### src/rtl/timer_watchdog_ctrl.sv
`default_nettype none
// ============================================================================
//  Module   : timer_watchdog_ctrl
//  Brief    : AVMM master in front of timer_bank. Turns per-channel arm/cancel
//             requests into writes, polls active timers, flags expiry.
//  Revision : 1.0
// ============================================================================
module timer_watchdog_ctrl #(
    parameter int NUM_CH        = 3,
    parameter int TIMER_WIDTH   = 20,
    parameter int POLL_INTERVAL = 64
) (
    input  logic                          clk,
    input  logic                          resetn,
    input  logic [NUM_CH-1:0]             arm,
    input  logic [NUM_CH*TIMER_WIDTH-1:0] arm_value,
    input  logic [NUM_CH-1:0]             cancel,
    output logic [NUM_CH-1:0]             active,
    output logic [NUM_CH-1:0]             expired,
    output logic [2:0]                    avmm_address,
    output logic                          avmm_read,
    output logic                          avmm_write,
    output logic [31:0]                   avmm_writedata,
    input  logic [31:0]                   avmm_readdata
);

    localparam int c_CH_W = (NUM_CH > 1) ? $clog2(NUM_CH) : 1;
    localparam int c_PC_W = (POLL_INTERVAL > 1) ? $clog2(POLL_INTERVAL) : 1;
    localparam logic [c_PC_W-1:0] c_POLL_RELOAD = c_PC_W'(POLL_INTERVAL - 1);
    localparam int c_RUN_BIT = 28;

    typedef enum logic [1:0] {
        ST_IDLE  = 2'd0,
        ST_WRITE = 2'd1,
        ST_READ  = 2'd2
    } state_t;

    state_t                          r_state;
    logic [NUM_CH-1:0]               r_arm_pend;
    logic [NUM_CH-1:0]               r_cancel_pend;
    logic [NUM_CH*TIMER_WIDTH-1:0]   r_val;
    logic [NUM_CH-1:0]               r_active;
    logic [NUM_CH-1:0]               r_expired;
    logic [c_PC_W-1:0]               r_poll_cnt;
    logic [c_CH_W-1:0]               r_rr;
    logic [c_CH_W-1:0]               r_ch;
    logic                            r_wr_cancel;
    logic                            r_avmm_read;
    logic                            r_avmm_write;
    logic [2:0]                      r_avmm_address;
    logic [31:0]                     r_avmm_writedata;

    logic [c_CH_W-1:0]               w_cancel_ch;
    logic [c_CH_W-1:0]               w_arm_ch;
    logic [c_CH_W-1:0]               w_poll_ch;
    logic [c_CH_W-1:0]               w_idx;
    logic [c_CH_W-1:0]               w_rr_next;
    logic [TIMER_WIDTH-1:0]          w_arm_val;
    logic [31:0]                     w_arm_wdata;
    logic                            w_rd_zero;
    logic                            w_rd_stale;
    logic                            w_unused;

    // Lowest-index pending request of each kind.
    always_comb begin
        w_cancel_ch = '0;
        w_arm_ch    = '0;
        for (int i = NUM_CH - 1; i >= 0; i--) begin
            if (r_cancel_pend[i]) w_cancel_ch = c_CH_W'(i);
            if (r_arm_pend[i])    w_arm_ch    = c_CH_W'(i);
        end
    end

    always_comb begin
        w_arm_val   = '0;
        for (int i = 0; i < NUM_CH; i++) begin
            if (w_arm_ch == c_CH_W'(i)) w_arm_val = r_val[i*TIMER_WIDTH +: TIMER_WIDTH];
        end
        w_arm_wdata                    = '0;
        w_arm_wdata[TIMER_WIDTH-1:0]   = w_arm_val;
        w_arm_wdata[c_RUN_BIT]         = 1'b1;
    end

    // First active channel at or after the round-robin pointer.
    always_comb begin
        w_poll_ch = r_rr;
        w_idx     = '0;
        for (int k = NUM_CH - 1; k >= 0; k--) begin
            w_idx = c_CH_W'((int'(r_rr) + k) % NUM_CH);
            if (r_active[w_idx]) w_poll_ch = w_idx;
        end
    end

    assign w_rr_next  = (r_ch == c_CH_W'(NUM_CH - 1)) ? '0 : r_ch + 1'b1;
    assign w_rd_zero  = (avmm_readdata[TIMER_WIDTH-1:0] == '0);
    assign w_rd_stale = r_arm_pend[r_ch] | r_cancel_pend[r_ch] | arm[r_ch] | cancel[r_ch];
    assign w_unused   = ^avmm_readdata[31:TIMER_WIDTH];

    always_ff @(posedge clk or negedge resetn) begin
        if (!resetn) begin
            r_state          <= ST_IDLE;
            r_arm_pend       <= '0;
            r_cancel_pend    <= '0;
            r_val            <= '0;
            r_active         <= '0;
            r_expired        <= '0;
            r_poll_cnt       <= c_POLL_RELOAD;
            r_rr             <= '0;
            r_ch             <= '0;
            r_wr_cancel      <= 1'b0;
            r_avmm_read      <= 1'b0;
            r_avmm_write     <= 1'b0;
            r_avmm_address   <= '0;
            r_avmm_writedata <= '0;
        end else begin
            if (r_poll_cnt != '0) r_poll_cnt <= r_poll_cnt - 1'b1;
            r_avmm_read      <= 1'b0;
            r_avmm_write     <= 1'b0;
            r_avmm_address   <= '0;
            r_avmm_writedata <= '0;

            case (r_state)
                ST_IDLE: begin
                    // The served pend bit drops at selection rather than at the end
                    // of WRITE; nothing inspects it meanwhile, and a request arriving
                    // during the transaction then re-raises it instead of being lost.
                    if (|r_cancel_pend) begin
                        r_ch                       <= w_cancel_ch;
                        r_wr_cancel                <= 1'b1;
                        r_cancel_pend[w_cancel_ch] <= 1'b0;
                        r_avmm_write               <= 1'b1;
                        r_avmm_address             <= 3'(w_cancel_ch);
                        r_state                    <= ST_WRITE;
                    end else if (|r_arm_pend) begin
                        r_ch                 <= w_arm_ch;
                        r_wr_cancel          <= 1'b0;
                        r_arm_pend[w_arm_ch] <= 1'b0;
                        r_avmm_write         <= 1'b1;
                        r_avmm_address       <= 3'(w_arm_ch);
                        r_avmm_writedata     <= w_arm_wdata;
                        r_state              <= ST_WRITE;
                    end else if ((r_poll_cnt == '0) && (|r_active)) begin
                        r_ch           <= w_poll_ch;
                        r_avmm_read    <= 1'b1;
                        r_avmm_address <= 3'(w_poll_ch);
                        r_poll_cnt     <= c_POLL_RELOAD;
                        r_state        <= ST_READ;
                    end
                end
                ST_WRITE: begin
                    r_active[r_ch]  <= ~r_wr_cancel;
                    r_expired[r_ch] <= 1'b0;
                    r_state         <= ST_IDLE;
                end
                ST_READ: begin
                    if (w_rd_zero && !w_rd_stale) begin
                        r_active[r_ch]  <= 1'b0;
                        r_expired[r_ch] <= 1'b1;
                    end
                    r_rr    <= w_rr_next;
                    r_state <= ST_IDLE;
                end
                default: r_state <= ST_IDLE;
            endcase

            // Request capture runs last so it overrides the clears above.
            for (int i = 0; i < NUM_CH; i++) begin
                if (arm[i]) begin
                    r_arm_pend[i]                           <= 1'b1;
                    r_val[i*TIMER_WIDTH +: TIMER_WIDTH]     <= arm_value[i*TIMER_WIDTH +: TIMER_WIDTH];
                end
                if (cancel[i]) begin
                    r_cancel_pend[i] <= 1'b1;
                    r_arm_pend[i]    <= 1'b0;
                end
            end
        end
    end

    assign active         = r_active;
    assign expired        = r_expired;
    assign avmm_address   = r_avmm_address;
    assign avmm_read      = r_avmm_read;
    assign avmm_write     = r_avmm_write;
    assign avmm_writedata = r_avmm_writedata;

endmodule
`default_nettype wire

### config.mk
export PLATFORM = ihp-sg13g2
export DESIGN_NAME = timer_watchdog_ctrl
export DESIGN_NICKNAME = d
export VERILOG_FILES = /design/src/rtl/timer_watchdog_ctrl.sv
export SDC_FILE = /design/constraint.sdc
export NUM_CORES = 1
export LEC_CHECK = 0
export BUFFER_PORTS_ARGS = -buffer_cell sg13g2_buf_1
export CAP_MARGIN = 40
export CORE_ASPECT_RATIO = 0.6
export CORE_UTILIZATION = 53
export CTS_CLUSTER_SIZE = 5
export DETAILED_ROUTE_END_ITERATION = 6
export GPL_ROUTABILITY_DRIVEN = 0
export PLACE_DENSITY = 0.87
export SYNTH_ARGS = -nofsm -noshare
export SYNTH_HDL_FRONTEND = slang
export SYNTH_SLANG_ARGS = --single-unit
### constraint.sdc
create_clock -name clk -period 1.91 [get_ports clk]
set_clock_uncertainty 0.2 [all_clocks]
set_input_delay 0.0955 -clock clk [delete_from_list [all_inputs] [get_ports clk]]
set_output_delay 0.0955 -clock clk [all_outputs]
set_load 0.1 [all_outputs]
# == After elaboration in Yosys (flattened, before gate mapping) ==
# Index checks and enable logic that the tools add are counted.
# totals
inputBits,100
reg_bits,122
# classes
n_eq_ne,10
bitwise_logic,12
n_addsub,4
n_mux,80
div,3
order_cmp,9
reduce_logical,38
# op_table
cell,count
two-way mux 29 bit,3
remainder unit 32 x 3 -> 32 bit (second input constant),2
two-way mux 20 bit,3
two-way mux 2 bit,21
remainder unit 3 x 3 -> 32 bit (second input constant),1
two-way mux 6 bit,5
two-way mux 1 bit,28
two-way mux 3 bit,7
nonzero test 3 bit,7
zero test 20 bit,1
less-than comparator 2 x 3 -> 1 bit (second input constant),6
nonzero test 2 bit,8
binary-select mux 1 bit (select 2 bit),7
bitwise AND 3 bit,4
one-hot mux 3 bit (2 select lines),2
AND reduction 2 bit,6
!= test 3 bit (second input constant),3
NOT 3 bit,3
AND reduction 3 bit,3
OR reduction 3 bit,3
demux 1 bit (select 2 bit),3
== test 2 bit (second input constant),3
greater-or-equal comparator 2 x 1 -> 1 bit (second input constant),3
zero test 6 bit,1
other kinds (15),23

# == Logic depth before layout (Yosys ltp) ==
# Gate-level depths: netlist (run 1).
# depth
word_depth,14
depth_mapped,7
depth_no_buf,5

# == Worst setup path before layout (run 1) ==
# OpenSTA, ideal clock, no wires.
# synth_path
kind,flip-flop to flip-flop
startpoint,"register r_active[0], in the netlist active[0]"
endpoint,register r_ch[1]
stages_incl_launch_ff,5
t_arrival_ns,1.079
path_slack_ns,0.511
path_cell_list,dfrbpq_1 nor3_1 nor4_2 o21ai_1 nand3_1
# synth_via
elab_chain_cells,8
elab_cells_between_ends,16
# synth_lines
item,line,text
from (decl),42,logic [NUM_CH-1:0] r_active;
"from (signal, indexed assignment)",151,r_active[r_ch] <= ~r_wr_cancel;
binary-select mux 1 bit (select 2 bit),90,if (r_active[w_idx]) w_poll_ch = w_idx;
two-way mux 1 bit (implied by the code),90,
two-way mux 2 bit (3 in a row),90,
two-way mux 2 bit,142,end else if ((r_poll_cnt == '0) && (|r_active)) begin
two-way mux 2 bit,134,end else if (|r_arm_pend) begin
two-way mux 2 bit,127,if (|r_cancel_pend) begin
to (signal assigned),128,r_ch <= w_cancel_ch;
to (signal assigned),135,r_ch <= w_arm_ch;
to (signal assigned),143,r_ch <= w_poll_ch;
to (decl),46,logic [c_CH_W-1:0] r_ch;
# Several ways; a longest one is shown, not always the timed one. The select of a mux whose other input is x is not followed.
# A chain may end at the register's enable or synchronous reset.

# == Worst setup path after layout (run 1) ==
# layout_path
startpoint,register r_arm_pend[2]
endpoint,"register r_active[0], in the netlist active[0]"
# layout_via
elab_chain_cells,9
# layout_lines
item,line,text
from (decl),39,logic [NUM_CH-1:0] r_arm_pend;
from (signal assigned),102,r_arm_pend <= '0;
"from (signal, indexed assignment)",137,r_arm_pend[w_arm_ch] <= 1'b0;
"from (signal, indexed assignment)",169,r_arm_pend[i] <= 1'b1;
binary-select mux 1 bit (select 2 bit),96,assign w_rd_stale = r_arm_pend[r_ch] | r_cancel_pend[r_ch] | arm[r_ch] | cancel[r_ch];
two-way mux 1 bit (implied by the code),96,
bitwise OR 1 bit (3 in a row),96,
zero test 1 bit,156,if (w_rd_zero && !w_rd_stale) begin
logical AND 1 bit,156,
!= test 2 bit (no line),n/a,
AND reduction 2 bit (no line),n/a,
# No other way between the ends. The select of a mux whose other input is x is not followed.

==> metrics.md, run 1 <==
| Metric | Value |
|---|---|
| Global-route wire length before repair | approximately 34000 microns |
| Sequential group share of total power | about 58% |
| Crit-path most repeated cell | nor4_2 |
| Worst R2R End | active[0] |
| IO Port Bufs | approximately 120 |
| Area leader, netlist | dfrbpq_1 |
| Via count | roughly 4200 |
| CP max stage delay | about 0.39 ns |
| Mapped cell area | about 0.0087 sq mm |
| Placeable core area | 0.0156 sq mm |
| Htree depth | 4 |
| Hold Violations, Final | 0 |
| Initial cell density of the core | roughly 56% |
| Failing checks | fanout limit |
| Final Critical Period | between 1.5 and 2 ns |
| Run status | finished with violations |
| PwrDens | 482 mW/mm^2 |
| Critical path endpoint | active[0] |
| Routed Antenna Nets | 0 |
| Switching Fraction | 16.6% |
| Crit path DAT | around 1.8 ns |
| Ys flop type | dfrbpq_1 |
| Mean Syn Cell Area | 21.7 sq um |
| Clock Tree Buf Depth | 2 |
| Vias per cell | between 6 and 7 |
| P&R area growth vs syn | 33.7% |
| R2R Setup Slk | 0.11 ns |
| Actual slew at the worst max-slew pin | approximately 0.45 ns |
| Peak supply drop | roughly 7.4 mV |
| Pre-Repair DR Iteration Count | 5 |
| Critical path peak fanout | 6 |
| Cts hold-fix bufs | 74 |
| Synth top area cells | dfrbpq_1 (62%), mux2_1 (13%), a21oi_1 (3.6%) |
| Maximum number of pins on one net before global-route repair | 17 |
| Non-Filler Instances | about 630 |
| Die Area | roughly 0.027 sq mm |
| Net count reported at finish | ~730 |
| Die width | roughly 200 microns |
| Yosys warnings | 1 |
| Num rows | 25 |
| Synth cell types | 31 |
| LEAKAGE | approximately 360 nW |
| Fraction of layout cells with a size suffix above 1 | around 5% |
| Clock Pin Slew Worst Setup and Hold Paths | around 0.030 ns |
| Crit-path cells | nor4_2, a22oi_1, nor4_1, mux2_1, nor4_2 |
| Postcts setup bufs | 0 |
| Internal | ~0.0047 W |
| Worst Reg-to-Reg Cells | 5 |
| Worst path slowest cell | nor4_1 |
| # IOs | between 100 and 150 |
| Worst endpoint required time | roughly 1.9 ns |
| Die Y | 134 microns |
| Total Wirelength | about 22000 microns |
| RSZ-0062 raised after global routing | no |
| Clk pwr share | around 34% |
| Max Clock Freq | roughly 0.56 GHz |
| Synth top area share | 61.6% |
| Max-fanout violation count | 1 |
| CTS tree | done |
| Startpoint Class | flop |
| Final Max Tran Viols | 0 |
| Hold Crit Class | in -> reg |
| Initial antenna violation count | 0 |
| Sink Count | 110 |
| Crit end category | flop |
| DR iter-0 viols | 409 |
| Vias in the first global route | approximately 4400 |
| Setup violators final | 0 |
| Power share of the combinational group | just over 8% |
| Cells after synthesis | a little over 400 |
| Register area share after synthesis | between 60 and 70% |
| DR WL/cell | approximately 35 microns |
| Final Cycle Share | between 90 and 100% |
| CTS Buf Count | 17 |
| GR Overflow Total | 0 |
| CTS resizes | 0 |
| FF-to-FF Start | r_arm_pend[2] |
| Drt drc | 0 |
| Dpl hpwl | 14500 microns |
| Max_cap viols | 0 |
| Critical path type | reg -> reg |
| Dpl cells | 540 |
| Synthesis-stage register bit count | 110 |
| Skew-Pair Late Insertion Delay | 0.30 ns |
| Setup Total Neg Slack | 0 ns |
| Switching pwr | 0.000936 W |
| Slew HR | about 80% |
| Gr usage total | approximately 11% |
| CP Launch Point | r_arm_pend[2] |
| CTS root buf | buf_8 |
| # diodes | 0 |
| Tap Cells | 0 |
-- state kept, by name (all words and copies together) (netlist names), 2 cells and up --
| signal | cells |
|---|---|
| r_ch | 2 |
| avmm_writedata | 21 |
| active | 3 |
| avmm_address | 2 |
| r_rr | 2 |
| expired | 3 |
| r_poll_cnt | 6 |
| r_val | 60 |
| r_arm_pend | 3 |
| r_state | 2 |
| r_cancel_pend | 3 |
-- worst max-delay path, delay by kind of cell, from the launching register on --
kind             cells  cell delay (ns)
AO/OA/AOI/OAI        1             0.25
flip-flops           1             0.23
AND/OR/NAND/NOR      3             0.72
multiplexers         1             0.25
-- cells in the mapped netlist, types with 2 or more instances --
| cell type | count |
|---|---|
| a22oi_1 | 22 |
| nor2_1 | 17 |
| nand4_1 | 2 |
| xnor2_1 | 2 |
| nor3_2 | 2 |
| nor4_2 | 9 |
| nor2b_1 | 11 |
| dfrbpq_1 | 110 |
| buf_4 | 2 |
| mux2_1 | 64 |
| a221oi_1 | 3 |
| o21ai_1 | 12 |
| nand3_1 | 5 |
| and2_1 | 2 |
| a21oi_1 | 35 |
| nand2_1 | 30 |
| nor3_1 | 2 |
| nand2b_1 | 10 |
| inv_1 | 9 |
| buf_1 | 28 |
| nand3b_1 | 3 |
| nor4_1 | 5 |
| or2_1 | 3 |
| a21o_1 | 8 |
-- how the worst min path moves through the flow --
stage | slack [ns] | endpoint | cells past startpoint | from
after CTS | 0.02 | active[2] | 6 | arm[2]
after floorplan | -0.05 | r_arm_pend[1] | 1 | cancel[1]
after global placement | 0.06 | r_arm_pend[1] | 2 | cancel[1]
after detailed placement | 0.07 | r_arm_pend[1] | 2 | cancel[1]
after global routing | 0.02 | r_val[48] | 3 | arm[2]
final | 0.04 | r_val[49] | 3 | arm[2]
-- power by group through the flow --
| stage | combinational (W) | sequential [W] | clock [W] |
|---|---|---|---|
| floorplan | 0.000205 | 0.00328 | 0 |
| global placement | 0.000321 | 0.00328 | 0 |
| detailed placement | 0.000335 | 0.00329 | 0 |
| CTS | 0.000439 | 0.00327 | 0.00190 |
| global route | 0.000487 | 0.00328 | 0.00200 |
| finish | 0.000457 | 0.00327 | 0.00191 |
-- metal layers --
layer	GRT usage (%)	wire length [microns]	part of all wire [%]
Metal5	0	10	0.045
Metal3	16.7	9220	41
Metal2	28.7	11600	52
Metal4	1.12	1630	7.3
-- placed cells by master (no fill, tap or decap), types with 5 or more instances in the layout --
| cell type | n |
|---|---|
| inv_1 | 11 |
| nand2b_1 | 10 |
| nand2_1 | 30 |
| mux2_1 | 64 |
| buf_16 | 16 |
| nor2_1 | 17 |
| a21o_1 | 8 |
| buf_1 | 156 |
| a21oi_1 | 35 |
| dlygate4sd3_1 | 74 |
| nor4_1 | 5 |
| tielo | 12 |
| a22oi_1 | 22 |
| o21ai_1 | 12 |
| nor2b_1 | 11 |
| nor4_2 | 9 |
| dfrbpq_1 | 110 |
| nand3_1 | 5 |
-- cell families (layout without fill, tap and decap cells) --
group                     Yosys count  count (layout)  synth area share, %
xor gates and xnor gates            2               2                0.332
muxes                              64              64                 13.3
buffers and inverters              39             258                 3.22
DFF                               110             110                 61.6
and+or+nand+nor                   107             107                 12.2
other                               1              12               0.0830
AOI/OAI and AO/OA                  80              80                 9.27
-- layout make-up --
class | count | area (sq um)
clock inverter | 2 | 10.9
clock buffer | 17 | 749
sequential | 110 | 5390
fill | 569 | 3910
inverter | 9 | 49.0
timing repair buffer | 230 | 2340
multi-input combinational | 253 | 3060
tie | 12 | 87.1
-- through the flow --
step,total power [W],worst slack (ns),utilization (%),hold WS [ns],instance area [sq um]
finish,0.00564,0.114,74.9,0.0385,11700
global route,0.00576,0.0116,74.9,0.0226,11700
CTS,0.00561,0.202,74.9,0.0184,11700
floorplan,0.00349,0.511,-,-0.0518,8820
global placement,0.00361,0.362,62.3,0.0602,9720
detailed placement,0.00363,0.295,62.3,0.0666,9720
Note: power is estimated with default switching activity, not from simulation.
==> run 2, diff against run 1 <==
--- a/config.mk
+++ b/config.mk
@@ -12,6 +12,7 @@
 export CTS_CLUSTER_SIZE = 5
 export DETAILED_ROUTE_END_ITERATION = 6
 export GPL_ROUTABILITY_DRIVEN = 0
+export GPL_TIMING_DRIVEN = 0
 export PLACE_DENSITY = 0.87
 export SYNTH_ARGS = -nofsm -noshare
 export SYNTH_HDL_FRONTEND = slang
==> run 2 against run 1 <==
Compared with the run above:
- the run still ends with fanout limit unresolved
- sequential cell count unchanged
- die area stayed put
- critical path depth is 2 higher
- critical path type unchanged
- largest cell class unchanged
==> metrics.md, run 2 (synthesis gave the netlist of run 1 again) <==
| Metric | Value |
|---|---|
| Actual slew at the worst max-slew pin | 0.442 ns (-0.00504 ns) |
| Maximum number of pins on one net before global-route repair | 17 (unchanged) |
| Hold Crit Class | in -> reg |
| Internal | 0.00470 W (about the same) |
| Max_cap viols | 0 (unchanged) |
| CTS resizes | 0 (unchanged) |
| Largest register by flop count | r_val |
| Failing checks | fanout limit |
| R2R Setup Slk | 0.18 ns (+0.07 ns) |
| Die width | 201 microns (unchanged) |
| Clk pwr share | 33.9% (about the same) |
| RSZ-0062 raised after global routing | no |
| Non-Filler Instances | 656 (+3.6%) |
| Gr usage total | 10.8% (-0.51 points) |
| # diodes | 0 (unchanged) |
| Switching pwr | 0.000945 W (+0.97%) |
| LEAKAGE | 352 nW (-1.5%) |
| Max-fanout violation count | 1 (unchanged) |
| Max Clock Freq | 0.580 GHz (+4.1%) |
| Run status | finished with violations |
| CTS Buf Count | 17 (unchanged) |
| Power share of the combinational group | 8.2% (about the same) |
| Crit path DAT | 1.69 ns (-0.07 ns) |
| Critical path peak fanout | 8 (+2) |
| # IOs | 143 (unchanged) |
| CTS tree | done |
| Skew-Pair Late Insertion Delay | 0.30 ns (about the same) |
| DR iter-0 viols | 357 (-13%) |
| Fraction of layout cells with a size suffix above 1 | 5.03% (+0.13 points) |
| GR Overflow Total | 0 (unchanged) |
| Initial antenna violation count | 0 (unchanged) |
| Net count reported at finish | 756 (+3.1%) |
| Critical path type | reg -> reg |
| Clock Pin Slew Worst Setup and Hold Paths | 0.03 ns (about the same) |
| Drt drc | 0 (unchanged) |
| Hold depth | 3 (unchanged) |
| Initial cell density of the core | 56.0% (unchanged) |
| Routed Antenna Nets | 0 (unchanged) |
| Die Y | 134 microns (unchanged) |
| Final Critical Period | 1.73 ns (-0.0703 ns) |
| IO Port Bufs | 118 (unchanged) |
| Leading cell type in the layout, fill and taps excluded | buf_1 |
| Htree depth | 4 (unchanged) |
| Hold Violations, Final | 0 (unchanged) |
| Global-route wire length before repair | 32200 microns (-4.1%) |
| Worst endpoint required time | 1.87 ns (about the same) |
| Total Wirelength | 21500 microns (-4.1%) |
| Sequential group share of total power | 57.9% (about the same) |
| Dpl hpwl | 15100 microns (+4.3%) |
| Vias per cell | 6.23 (-6.0%) |
| FF-to-FF Start | r_ch[1] |
| Wl on Metal2 | 11300 microns (-2.7%) |
| Metal3 wire len | 9210 microns (-0.11%) |
| Clock Tree Buf Depth | 2 (unchanged) |
| Final Power | 0.00565 W (+0.24%) |
| Placeable core area | 0.0156 sq mm (unchanged) |
| Metal4 WL post-DR | 1060 microns (-35%) |
| Peak supply drop | 4.84 mV (-35%) |
| Num rows | 25 (unchanged) |
| Highest Signal Layer | Metal4 |
| Setup violators final | 0 (unchanged) |
| Worst R2R End | active[0] |
| Final Cycle Share | 90.3% (-3.7 points) |
| Final Max Tran Viols | 0 (unchanged) |
| Via count | 4088 (-2.6%) |
| Dpl cells | 565 (+4.6%) |
| Crit end category | flop |
| Pre-Repair DR Iteration Count | 4 (-1) |
| Commonest non-fill, non-tap cells in the layout | buf_1 (179), dfrbpq_1 (110), dlygate4sd3_1 (72) |
| Cts hold-fix bufs | 72 (-2.7%) |
| Worst hold path endpoint | r_val[49] |
| Slew HR | 82.4% (+0.20 points) |
| Startpoint Class | flop |
| Die Area | 0.0270 sq mm (unchanged) |
| P&R area growth vs syn | 35.6% |
| Postcts setup bufs | 0 (unchanged) |
| Max FFs per register | 60 (unchanged) |
| Tap Cells | 0 (unchanged) |
| Sink Count | 110 (unchanged) |
| DR WL/cell | 32.8 microns (-7.4%) |
| Vias in the first global route | 4287 (-1.8%) |
| Worst Reg-to-Reg Cells | 7 (+2) |
| Hold Startpoint | arm[2] |
| CTS root buf | buf_8 |
| PwrDens | 477 mW/mm^2 (-1.1%) |
| Switching Fraction | 16.7% (+0.12 points) |
==> run 2: cell types whose count changed in the layout (fill, tap and decap cells not counted), sizes merged <==
cell / change
buf: +25
dlygate4sd3: -2
==> run 2: final cells by class <==
cell class,count,area (sq um)
Tie cell,12,87.1
Timing Repair Buffer,223,2270
Fill cell,535,3750
Multi-Input combinational cell,253,3060
Clock inverter,2,10.9
Buffer,30,232
Sequential cell,110,5390
Clock buffer,17,749
Inverter,9,49.0
==> run 2: stage by stage <==
stage / util [%] / area (sq um) / hold slack, ns / TNS, ns / setup slack, ns
3_3_place_gp: 62.0 / 9680 / 0.0560 / -114.88 / -1.08
5_1_grt: 76.0 / 11900 / 0.0203 / 0 / 0.105
3_5_place_dp: 63.6 / 9920 / 0.0601 / 0 / 0.247
6_report: 76.0 / 11900 / 0.00240 / 0 / 0.184
4_1_cts: 76.0 / 11900 / 0.00633 / 0 / 0.231
2_1_floorplan: - / 8820 / -0.0518 / 0 / 0.511
==> run 2: worst max path at each step <==
| stage | from | slack, ns | endpoint |
|---|---|---|---|
| 3_3_place_gp | resetn | -1.08 | avmm_address[0] |
| 6_report | r_ch[1] | 0.18 | active[0] |
| 4_1_cts | r_ch[1] | 0.23 | active[0] |
| 3_5_place_dp | r_ch[1] | 0.25 | active[0] |
| 2_1_floorplan | active[0] | 0.51 | r_ch[1] |
| 5_1_grt | r_ch[1] | 0.11 | active[0] |
==> run 2: metal layers <==
| layer | vias to the layer above | GRT usage [%] |
|---|---|---|
| Metal3 | 169 | 16.5 |
| Metal1 | 2013 | - |
| Metal5 | - | 0 |
| Metal2 | 1906 | 27.6 |
| Metal4 | 0 | 0.201 |
==> run 2: worst max-delay path: stages, from the launching register on <==
cell	delay (ns)
dfrbpq_1	0.17
buf_4	0.08
buf_1	0.14
nor4_2	0.19
a22oi_1	0.19
nor4_1	0.30
mux2_1	0.23
nor4_2	0.09
==> run 2: power by group through the flow <==
stage / Combinational, W / Clock (W) / Sequential [W]
4_1_cts: 0.000453 / 0.00191 / 0.00327
3_5_place_dp: 0.000348 / 0 / 0.00329
6_report: 0.000466 / 0.00191 / 0.00327
3_3_place_gp: 0.000316 / 0 / 0.00331
2_1_floorplan: 0.000205 / 0 / 0.00328
5_1_grt: 0.000497 / 0.00201 / 0.00328
==> run 3, diff against run 2 <==
--- a/config.mk
+++ b/config.mk
@@ -8,12 +8,11 @@
 export BUFFER_PORTS_ARGS = -buffer_cell sg13g2_buf_1
 export CAP_MARGIN = 40
 export CORE_ASPECT_RATIO = 0.6
-export CORE_UTILIZATION = 53
+export CORE_UTILIZATION = 45
 export CTS_CLUSTER_SIZE = 5
 export DETAILED_ROUTE_END_ITERATION = 6
 export GPL_ROUTABILITY_DRIVEN = 0
-export GPL_TIMING_DRIVEN = 0
-export PLACE_DENSITY = 0.87
+export PLACE_DENSITY = 0.76
 export SYNTH_ARGS = -nofsm -noshare
 export SYNTH_HDL_FRONTEND = slang
 export SYNTH_SLANG_ARGS = --single-unit
==> run 3 against run 2 <==
Compared with the run above:
- the run still ends with fanout limit unresolved
- sequential power about the same
- via count is 6.4% lower
- hold slack improved by 0.035 ns
- critical path type is now in -> reg
==> metrics.md, run 3 (synthesis gave the netlist of run 1 again) <==
| Metric | Value |
|---|---|
| Run status | finished with violations |
| Failing checks | fanout limit |
| Leading cell type in the layout, fill and taps excluded | buf_1 |
| Dpl hpwl | 14200 microns (-6.2%) |
| Maximum number of pins on one net before global-route repair | 17 (unchanged) |
| Vias in the first global route | 4177 (-2.6%) |
| Largest register by flop count | r_val |
| Commonest non-fill, non-tap cells in the layout | buf_1 (157), dfrbpq_1 (110), dlygate4sd3_1 (65) |
| Final Critical Period | 1.64 ns (-0.0840 ns) |
| Pre-Repair DR Iteration Count | 4 (unchanged) |
| Crit-path most repeated cell | nor4_2 |
| P&R area growth vs syn | 32.2% |
| Worst endpoint required time | 1.88 ns (about the same) |
| Setup violators final | 0 (unchanged) |
| IO Port Bufs | 118 (unchanged) |
| Via count | 3828 (-6.4%) |
| Initial antenna violation count | 0 (unchanged) |
| Buffers and inverters on the worst path | 2 (unchanged) |
| Switching Fraction | 16.2% (-0.52 points) |
| CP delay by family, top | simple AND/OR/NAND/NOR gates |
| Tap Cells | 0 (unchanged) |
| Pre-CTS setup slack | 0.309 ns (+0.0620 ns) |
| Hold Startpoint | arm[0] |
| Final Cycle Share | 85.9% (-4.4 points) |
| CP Launch Point | cancel[2] |
| Worst Setup Slack, final | 0.268 ns (+0.0840 ns) |
| # IOs | 143 (unchanged) |
| Worst path slowest cell | dlygate4sd3_1 |
| Max FFs per register | 60 (unchanged) |
| # diodes | 0 (unchanged) |
| Clock Tree Buf Depth | 2 (unchanged) |
| CTS Buf Count | 17 (unchanged) |
| Vias per cell | 6.12 (-1.9%) |
| Dpl cells | 542 (-4.1%) |
| CP max stage delay | 0.37 ns (+0.07 ns) |
| CTS resizes | 0 (unchanged) |
| Net count reported at finish | 726 (-4.0%) |
| Startpoint Class | input pin |
| Actual slew at the worst max-slew pin | 0.436 ns (-0.00566 ns) |
| Max Clock Freq | 0.609 GHz (+5.1%) |
| Post-layout util | 60.8% (-15 points) |
| Peak supply drop | 12.8 mV (+160%) |
| Sequential group share of total power | 58.5% (+0.6 points) |
| Clock Pin Slew Worst Setup and Hold Paths | 0.03 ns (about the same) |
| Post-Layout Inst Area | 0.0116 sq mm (-2.5%) |
| Routed Antenna Nets | 0 (unchanged) |
| Drt drc | 0 (unchanged) |
| DR WL/cell | 31.2 microns (-5.0%) |
| Power share of the combinational group | 7.6% (-0.6 points) |
| Total Wirelength | 19500 microns (-9.4%) |
| Slew HR | 82.6% (+0.23 points) |
| Crit end category | flop |
| Max-fanout violation count | 1 (unchanged) |
| PwrDens | 483 mW/mm^2 (+1.4%) |
| CTS tree | done |
| Critical path peak fanout | 4 (-4) |
| Placeable core area | 0.0190 sq mm (+22%) |
| Die width | 215 microns (+7.0%) |
| Setup Total Neg Slack | 0 ns (unchanged) |
| Initial cell density of the core | 46.0% (-10 points) |
| Clk pwr share | 33.9% (about the same) |
| Max_cap viols | 0 (unchanged) |
| CTS root buf | buf_8 |
| Crit path DAT | 1.61 ns (-0.08 ns) |
| Htree depth | 4 (unchanged) |
| LEAKAGE | 563 nW (+60%) |
| GR Overflow Total | 0 (unchanged) |
| Die Y | 143 microns (+6.3%) |
| Placed inst area | 0.00974 sq mm (-1.8%) |
| Switching pwr | 0.000906 W (-4.2%) |
| Non-Filler Instances | 626 (-4.6%) |
| Hold Crit Class | in -> reg |
| Fraction of layout cells with a size suffix above 1 | 5.11% (+0.081 points) |
| Internal | 0.00468 W (-0.48%) |
| Critical path type | in -> reg |
| Gr usage total | 8.70% (-2.1 points) |
| Global-route wire length before repair | 30100 microns (-6.6%) |
| Die Area | 0.0307 sq mm (+14%) |
| Final Max Tran Viols | 0 (unchanged) |
| FF-to-FF Start | r_arm_pend[2] |
| Num rows | 28 (+12%) |
| Hold Violations, Final | 0 (unchanged) |
| Skew-Pair Late Insertion Delay | 0.30 ns (about the same) |
| Sink Count | 110 (unchanged) |
| Crit-path cells | dlygate4sd3_1, buf_1, nor4_2, a22oi_1, nor4_1, mux2_1, nor4_2 |
| RSZ-0062 raised after global routing | no |
| DR iter-0 viols | 195 (-45%) |
## run 3: cell count changes in the layout (fill, tap and decap cells not counted), sizes merged
cell         before  now
buf             198  175
dlygate4sd3      72   65
## run 3: layer usage
metal   global-route usage, %  vias to the layer above  wire, microns
Metal1                      -                     1949              -
Metal2                   22.1                     1821          10700
Metal3                   13.6                       56           8550
Metal4                      0                        2            223
Metal5                      0                        -              4
## run 3: worst register-to-register path, delay by kind of cell, from the launching register on
kind / cells / stage delay (ns)
compound gates: 1 / 0.20
flops: 1 / 0.24
mux: 1 / 0.24
simple gates: 3 / 0.64
## run 3: metrics by stage
stage	power (W)	hold slack [ns]
2_1_floorplan	0.00349	-0.0518
3_3_place_gp	0.00361	0.0520
3_5_place_dp	0.00362	0.0609
4_1_cts	0.00560	0.0360
5_1_grt	0.00574	0.0468
6_report	0.00559	0.0376
## run 3: repair_timing
| action | 4_1_cts | 5_1_grt |
|---|---|---|
| setup buffers | 0 | 0 |
| hold buffers | 65 | 0 |
| endpoints found under the setup margin | 0 | 0 |
| endpoints found under the hold margin | 67 | 0 |
## run 3: worst paths after layout
path	cells after the start	endpoint	slack [ns]
worst max-delay path	7	active[0]	0.27
worst min-delay path	3	r_val[15]	0.04
worst max register to register	5	active[0]	0.27
worst min register to register	2	avmm_writedata[8]	0.10
max in group asynchronous	5	r_val[33]	0.67
min in group asynchronous	2	r_val[18]	0.29
## run 3: final cells by class
cell class	count	area [sq um]
Sequential cell	110	5390
Tie cell	12	87.1
Fill cell	890	7440
Multi-Input combinational cell	253	3060
Timing Repair Buffer	223	2210
Clock inverter	2	10.9
Inverter	9	49.0
Clock buffer	17	749
## run 3: power groups by stage
| stage | registers (W) | clock network (W) | logic [W] |
|---|---|---|---|
| floorplan | 0.00328 | 0 | 0.000205 |
| global placement | 0.00328 | 0 | 0.000328 |
| detailed placement | 0.00329 | 0 | 0.000334 |
| CTS | 0.00327 | 0.00191 | 0.000421 |
| global route | 0.00328 | 0.00201 | 0.000461 |
| finish | 0.00327 | 0.00189 | 0.000427 |
